**config.mk**
```make
export PLATFORM = asap7
export DESIGN_NAME = k3_coloring_enumerator
export DESIGN_NICKNAME = d
export VERILOG_FILES = /design/src/rtl/k3_pkg.sv /design/src/rtl/k3_color_check.sv /design/src/rtl/k3_coloring_enumerator.sv
export SDC_FILE = /design/constraint.sdc
export NUM_CORES = 1
export LEC_CHECK = 0
export BUFFER_PORTS_ARGS = -buffer_cell BUFx2_ASAP7_75t_R
export CORE_AREA = 1 1 6.5 8
export CORNER = TC
export DETAILED_ROUTE_END_ITERATION = 12
export DIE_AREA = 0 0 7.5 9
export GPL_TIMING_DRIVEN = 0
export PLACE_DENSITY = 0.72
export SYNTH_ARGS = -nofsm -noshare
export SYNTH_HDL_FRONTEND = slang
export SYNTH_SLANG_ARGS = --single-unit
```
**constraint.sdc**
```tcl
# times in ps, capacitances in fF
create_clock -name clk -period 345 [get_ports clk]
set_clock_uncertainty 5 [all_clocks]
set_input_delay 0 -clock clk [delete_from_list [all_inputs] [get_ports clk]]
set_output_delay 0 -clock clk [all_outputs]
set_load 1 [all_outputs]
```
**src/rtl/k3_pkg.sv**
```systemverilog
// k3_pkg: shared types and constants for the K3 (triangle) colouring blocks.
//   color_t     - one vertex colour, 2 bits
//   coloring_t  - packed triangle colouring {v0, v1, v2}, v0 in bits 5:4
//   k3_state_t  - enumerator FSM states
//   K3_LAST_IDX - last candidate word of the 6-bit search space
package k3_pkg;

  typedef logic [1:0] color_t;

  typedef struct packed {
    color_t v0;
    color_t v1;
    color_t v2;
  } coloring_t;

  typedef enum logic [1:0] {
    ST_IDLE = 2'd0,
    ST_SCAN = 2'd1,
    ST_HOLD = 2'd2,
    ST_DONE = 2'd3
  } k3_state_t;

  localparam logic [5:0] K3_LAST_IDX = 6'd63;

endpackage

```
**src/rtl/k3_color_check.sv**
```systemverilog
// k3_color_check: combinational proper-colouring predicate for a triangle.
//   NUM_COLORS - palette size (1..4); colour c is usable iff c < NUM_COLORS
//   coloring   - candidate colouring {v0, v1, v2}
//   proper     - 1 when all three colours are usable and pairwise distinct
module k3_color_check
  import k3_pkg::*;
#(
  parameter int NUM_COLORS = 4
) (
  input  coloring_t coloring,
  output logic      proper
);

  // Compare at 3 bits so a palette of 4 admits colour 3.
  localparam logic [2:0] NC = 3'(NUM_COLORS);

  logic in_range;
  logic distinct;

  assign in_range = ({1'b0, coloring.v0} < NC) &&
                    ({1'b0, coloring.v1} < NC) &&
                    ({1'b0, coloring.v2} < NC);

  assign distinct = (coloring.v0 != coloring.v1) &&
                    (coloring.v0 != coloring.v2) &&
                    (coloring.v1 != coloring.v2);

  assign proper = in_range && distinct;

endmodule

```
**src/rtl/k3_coloring_enumerator.sv**
```systemverilog
// k3_coloring_enumerator: on start, scans all 64 candidate words in ascending
// order and streams every proper K3 colouring over a valid/ready handshake,
// then pulses done for one cycle.
//   clk, rst   - clock (rising edge), asynchronous active-high reset
//   start      - begin a run (honoured only in IDLE)
//   busy       - high while scanning or holding an output
//   out_valid  - out_color holds a proper colouring
//   out_ready  - consumer accepts out_color
//   out_color  - {v0, v1, v2}, v0 in bits 5:4
//   count      - colourings accepted this run
//   done       - one-cycle end-of-run pulse
//
// state | meaning
// IDLE  | waiting for start; out_color/count hold last run's values
// SCAN  | test candidate idx, one per cycle
// HOLD  | present proper colouring until accepted
// DONE  | one-cycle done pulse, then back to IDLE
module k3_coloring_enumerator
  import k3_pkg::*;
#(
  parameter int NUM_COLORS = 4
) (
  input  logic       clk,
  input  logic       rst,
  input  logic       start,
  output logic       busy,
  output logic       out_valid,
  input  logic       out_ready,
  output logic [5:0] out_color,
  output logic [4:0] count,
  output logic       done
);

  k3_state_t  state_q, state_d;
  logic [5:0] idx_q, idx_d;
  logic [5:0] color_q, color_d;
  logic [4:0] count_q, count_d;
  logic       proper;

  k3_color_check #(
    .NUM_COLORS(NUM_COLORS)
  ) u_check (
    .coloring(coloring_t'(idx_q)),
    .proper  (proper)
  );

  always_ff @(posedge clk or posedge rst) begin
    if (rst) begin
      state_q <= ST_IDLE;
      idx_q   <= '0;
      color_q <= '0;
      count_q <= '0;
    end else begin
      state_q <= state_d;
      idx_q   <= idx_d;
      color_q <= color_d;
      count_q <= count_d;
    end
  end

  always_comb begin
    state_d   = state_q;
    idx_d     = idx_q;
    color_d   = color_q;
    count_d   = count_q;
    busy      = 1'b0;
    out_valid = 1'b0;
    done      = 1'b0;
    case (state_q)
      ST_IDLE: begin
        if (start) begin
          state_d = ST_SCAN;
          idx_d   = '0;
          count_d = '0;
        end
      end
      ST_SCAN: begin
        busy = 1'b1;
        if (proper) begin
          color_d = idx_q;
          state_d = ST_HOLD;
        end else if (idx_q == K3_LAST_IDX) begin
          state_d = ST_DONE;
        end else begin
          idx_d = idx_q + 6'd1;
        end
      end
      ST_HOLD: begin
        busy      = 1'b1;
        out_valid = 1'b1;
        if (out_ready) begin
          count_d = count_q + 5'd1;
          if (idx_q == K3_LAST_IDX) begin
            state_d = ST_DONE;
          end else begin
            idx_d   = idx_q + 6'd1;
            state_d = ST_SCAN;
          end
        end
      end
      ST_DONE: begin
        done    = 1'b1;
        state_d = ST_IDLE;
      end
      default: state_d = ST_IDLE;
    endcase
  end

  assign out_color = color_q;
  assign count     = count_q;

endmodule

```
======== After elaboration in Yosys (flattened, before gate mapping) ========
Index checks and enable logic that the tools add are counted.
storage, ports and cells
  RAM bits ................................ 0
  bits in read-only memories .............. 0
  memories ................................ 0
  bits in latches ......................... 0
  flip-flop bits (word level) ............. 19
cells by class
  magnitude comparators ................... 0
  div/mod/pow operators ................... 0
  mux-type cells .......................... 17
  reduce and logical (&&, ||, !) cells .... 10
  eq/ne operators ......................... 11
  multipliers ............................. 0
  bitwise logic cells ..................... 0
  shift-type cells ........................ 0
  add/subtract/negate cells ............... 2
operator list
  cell                 number
  $mux 6               4
  $pmux 6 s3           1
  $mux 2               5
  $mux 5               2
  $pmux 5 s2           1
  $pmux 2 s4           1
  $add 6x1->6 const B  1
  $eq 6x6->1 const B   1
  $ne 2x2->1           3
  $ne 2x2->1 const B   3
  $reduce_and 3->1     2
  $add 5x1->5 const B  1
  $eq 2x2->1 const B   2
  $reduce_and 4->1     1
  $mux 1               3
  $ne 3x2->1 const B   1
  $reduce_bool 3->1    1
  $eq 2x1->1 const B   1
  $logic_and 1x1->1    2
  $logic_not 2->1      1
  $reduce_and 2->1     1
  $reduce_bool 2->1    1
  $reduce_or 2->1      1

======== Longest topological paths before layout ========
  word-level depth ........................ 5
  depth in mapped cells ................... 8
  mapped depth without buffers ............ 6

======== Hierarchy ========
From an unflattened synthesis, not the netlist that was laid out.
unflattened totals
  cells, all modules ...................... 123
  area, all modules ....................... 17.292 um2
modules (own cells, without submodules)
  module                  area each (um2)  times used  cells an instance  sequential area each (um2)
  k3_coloring_enumerator  16.082           1           115                7.203
  k3_color_check          1.210            1           8                  0.000

======== Worst setup path after synthesis ========
Ideal clock, no wire load.
  path kind ............................... register to register
  start ................................... reg idx_q[3]
  end ..................................... reg idx_q[0]
  setup slack ............................. 44.4 ps
  library setup time ...................... 28.0 ps
  cell stages (with the launch flop) ...... 7
  arrival time ............................ 267.6 ps
  clock period less this slack ............ 300.6 ps
  cells stage by stage .................... DFFASRHQNx1 > BUFx6f > OR4x1 > OR3x2 > AO221x2 > OR3x1 > OAI21x1
between the ends
  word-level cells in the longest chain between the ends .. 5
  elaborated cells on any way between the ends .. 11
ends and longest elaborated chain
  what                                                                RTL line                      text
  start, declared                                                     k3_coloring_enumerator.sv:35  logic [5:0] idx_q, idx_d;
  start signal, assigned                                              k3_coloring_enumerator.sv:55  idx_q <= idx_d;
  parallel branches: the longest is 5 deep, another holds $eq 6x6->1  --
Several ways; the timed one is not identified. The select of a mux whose other input is x is not followed.
A chain may end at the register's enable or synchronous reset.

======== Worst setup path after layout ========
  start ................................... reg idx_q[4]
  end ..................................... reg color_q[0] (netlist: out_color[0])
between the ends
  word-level cells in the longest chain between the ends .. 4
  elaborated cells on any way between the ends .. 5
ends and longest elaborated chain
  what                                   RTL line                                    text
  $ne 2x2->1 (on tied branches)          k3_color_check.sv:24, k3_color_check.sv:25
  $logic_and 1x1->1 (*)                  k3_color_check.sv:24                        assign distinct = (coloring.v0 != coloring.v1) &&
  $logic_and 1x1->1 (*)                  k3_color_check.sv:25                        (coloring.v0 != coloring.v2) &&
  $reduce_and 2->1 (no source line) (*)  --
  end signal, assigned                   k3_coloring_enumerator.sv:56                color_q <= color_d;
  end, declared                          k3_coloring_enumerator.sv:36                logic [5:0] color_q, color_d;
Every way passes the cells marked *; elsewhere a longest branch is shown, timed or not.

==> results.py <==
metrics = {
    "clock_tree": {
        "ctsLongestPathBuffers": 2,
        "clkSlewWorstSetupHoldPaths_ps": 34,
        "cts_setup_buffers": 0,
        "clkSinkCount": 19,
        "hold_buffers": 5,
        "htreeDepth": 1,
        "clock-root-buffer": "BUFx2",
        "numCtsBuffers": 3,
        "cts_resized": 0,
        "cts_tree": "done",
        "clkLatencyLatePin_ps": 47,
    },
    "synth": {
        "synth_compound_area_frac": 0.247,
        "synth.largest_area_cell": "DFFASRHQNx1",
        "synthDominantCellAreaShare": 0.415,
        "ys_types": 25,
        "synth_cells": 128,
        "ys_warn_count": 1,
        "async_flop_share": 1.00,
        "avgSynthCellArea_um2": 0.135,
        "yosysMostFrequentCell": "INVx1",
        "synth-seq-area-share": 0.415,
        "synth-xor-area-share": 0.0202,
        "synth.ff_latch_count": 19,
        "synth_comb_area_leader": "compound AO/OA/AOI/OAI gates",
        "yosys.area_share.simple": 0.205,
        "synthTopCellsByCount": "INVx1, DFFASRHQNx1, NAND2x1, OA21x2",
        "netlist_area_um2": 17.3,
        "synth_ff_type": "DFFASRHQNx1",
        "synth.area.top_cells": "DFFASRHQNx1, OA21x2, NAND2x1",
        "synth-adder-area-share": 0,
    },
    "floorplanning": {
        "initial_utilization": 0.471,
        "num_io_pins": 18,
        "die_area_um2": 67.5,
        "dieHeight_um": 9,
        "coreArea_um2": 36.8,
        "rows": 25,
        "die_x_um": 7.50,
    },
    "grt": {
        "grt_pass1_wl_um": 501,
        "m4_usage": 0.0162,
        "grt-busiest-layer": "M3",
        "overflow": 0,
        "m3_usage": 0.122,
        "m2_usage": 0.118,
        "grt_start_max_net_pins": 20,
        "grt_usage": 0.0570,
        "grt_pass1_vias": 1124,
    },
    "place": {
        "portBuffers": 17,
        "dp_cells": 213,
        "hpwlAfterDp_um": 227,
        "routabilityCongestion": 0.493,
    },
    "timing": {
        "relSlewSlack": 0.496,
        "maxSlewViolCount": 0,
        "min_period_ps": 314,
        "tightestPinTransition_ps": 161,
        "setup_viol": 0,
        "setup_tns_ps": 0,
        "fmax_ghz": 3.19,
        "rsz0062_at_grt": "no",
        "hold_viol": 0,
        "fin_crit_sh": 0.910,
    },
    "worst_setup_path": {
        "cp.arrival_ps": 341,
        "crit_path_end_kind": "flop",
        "cp_max_fo": 10,
        "crit_required_ps": 372,
        "path_class": "flop to flop",
        "startpoint_type": "flop",
    },
    "detailed_routing": {
        "via_per_inst": 5.78,
        "first_pass_iters": 2,
        "ant_nets": 0,
        "wl_um": 303,
        "drc": 0,
        "vias": 1284,
        "post_drt_wl_per_cell_um": 1.36,
        "first_iter_violations": 31,
    },
    "run_status": {
        "status": "finished, final reports clean",
    },
    "flow_run": {
        "cap_violations": 0,
    },
    "finish": {
        "fin_cells": 222,
        "insertedDiodeCount": 0,
        "drive_gt1_frac": 0.326,
        "nets": 177,
        "syn_to_final_growth_pct": 24.6,
        "n_fill_cell": 200,
    },
    "pwr": {
        "leakage_nw": 15.5,
        "vdd_ir_drop_max_v": 0.00734,
        "power.density_nw_per_um2": 19000,
    },
    "min_path": {
        "min-delay-path-class": "primary input to flop",
    },
}
cells in the final DEF (no fill, tap or decap):
master / count
AO221x2: 1
DFFASRHQNx1: 19
OR4x1: 3
OAI21x1: 6
BUFx6f: 4
AO22x1: 2
BUFx2: 26
XNOR2x1: 2
AND2x2: 4
NAND2x1: 11
TIEHIx1: 19
BUFx3: 1
AO21x1: 6
AO221x1: 2
AND3x1: 6
AO32x1: 1
OR2x2: 5
INVx1: 21
BUFx10: 1
NOR2x1: 4
BUFx4f: 2
AOI21x1: 2
OR3x1: 6
OR3x2: 1
OAI22x1: 6
OA21x2: 11
routing by layer:
layer,vias up,wire (µm)
M3,81,159
M6,0,0
M1,491,-
M4,16,23
M2,696,108
M7,-,0
M5,0,11
logic make-up after synthesis:
kind of cell | count (synthesis)
buf+inv | 29
compound gates | 37
xor+xnor | 2
other cells | 1
flops | 19
simple gates | 40
per-stage QoR:
step / setup slack, ps / hold WS, ps / utilization / area, µm² / power, mW
2_1_floorplan: 44.4 / 8.77 / - / 18.1 / 0.327
3_3_place_gp: 33.1 / 28.9 / 0.566 / 20.8 / 0.366
3_5_place_dp: 33.1 / 29.1 / 0.566 / 20.8 / 0.369
4_1_cts: 32.1 / 1.51 / 0.587 / 21.6 / 0.412
5_1_grt: 23.5 / 3.08 / 0.587 / 21.6 / 0.427
6_report: 31.2 / 4.08 / 0.587 / 21.6 / 0.411
critical path, stage by stage (launching register included):
cell	delay, ps
DFFASRHQNx1	66
BUFx6f	27
XNOR2x1	21
AO32x1	30
AO21x1	30
OR4x1	53
BUFx6f	29
NAND2x1	13
OA21x2	23
state kept, by name, summed over array words and instances (netlist names):
| signal | cells |
|---|---|
| idx_q | 6 |
| state_q | 2 |
| out_color | 6 |
| count | 5 |
cell type report:
| cell class | instances | area, µm² | share of cell area |
|---|---|---|---|
| well taps | 50 | 1.46 | 0.0675 |
| plain buffers | 8 | 0.977 | 0.0452 |
| tie cells | 19 | 0.831 | 0.0385 |
| multi-input cells | 79 | 8.19 | 0.379 |
| inverters | 21 | 0.919 | 0.0425 |
| flip-flops and latches | 19 | 7.20 | 0.333 |
| repair buffers | 22 | 1.60 | 0.0742 |
| clock buffers | 4 | 0.423 | 0.0196 |
worst paths after layout:
path / start / to / slack, ps / depth (start not counted)
worst max-delay path: idx_q[4]$_DFFE_PP0P_ / out_color[0]$_DFFE_PP0P_ / 31 / 8
worst min-delay path: out_ready / state_q[1]$_DFFE_PP0P_ / 4 / 5
worst max register to register: idx_q[4]$_DFFE_PP0P_ / out_color[0]$_DFFE_PP0P_ / 31 / 8
worst min register to register: count[3]$_DFFE_PP0P_ / count[3]$_DFFE_PP0P_ / 56 / 1
max in group asynchronous: rst / count[4]$_DFFE_PP0P_ / 289 / 4
min in group asynchronous: rst / out_color[0]$_DFFE_PP0P_ / 15 / 4
power by group:
group / switching [mW] / total (mW) / internal (mW) / leakage, nW
Clock: 0.0212 / 0.0423 / 0.0211 / 0.512
Sequential: 0.0196 / 0.110 / 0.0901 / 3.04
Combinational: 0.133 / 0.259 / 0.125 / 11.9
Note: power is estimated with default switching activity, not from simulation.
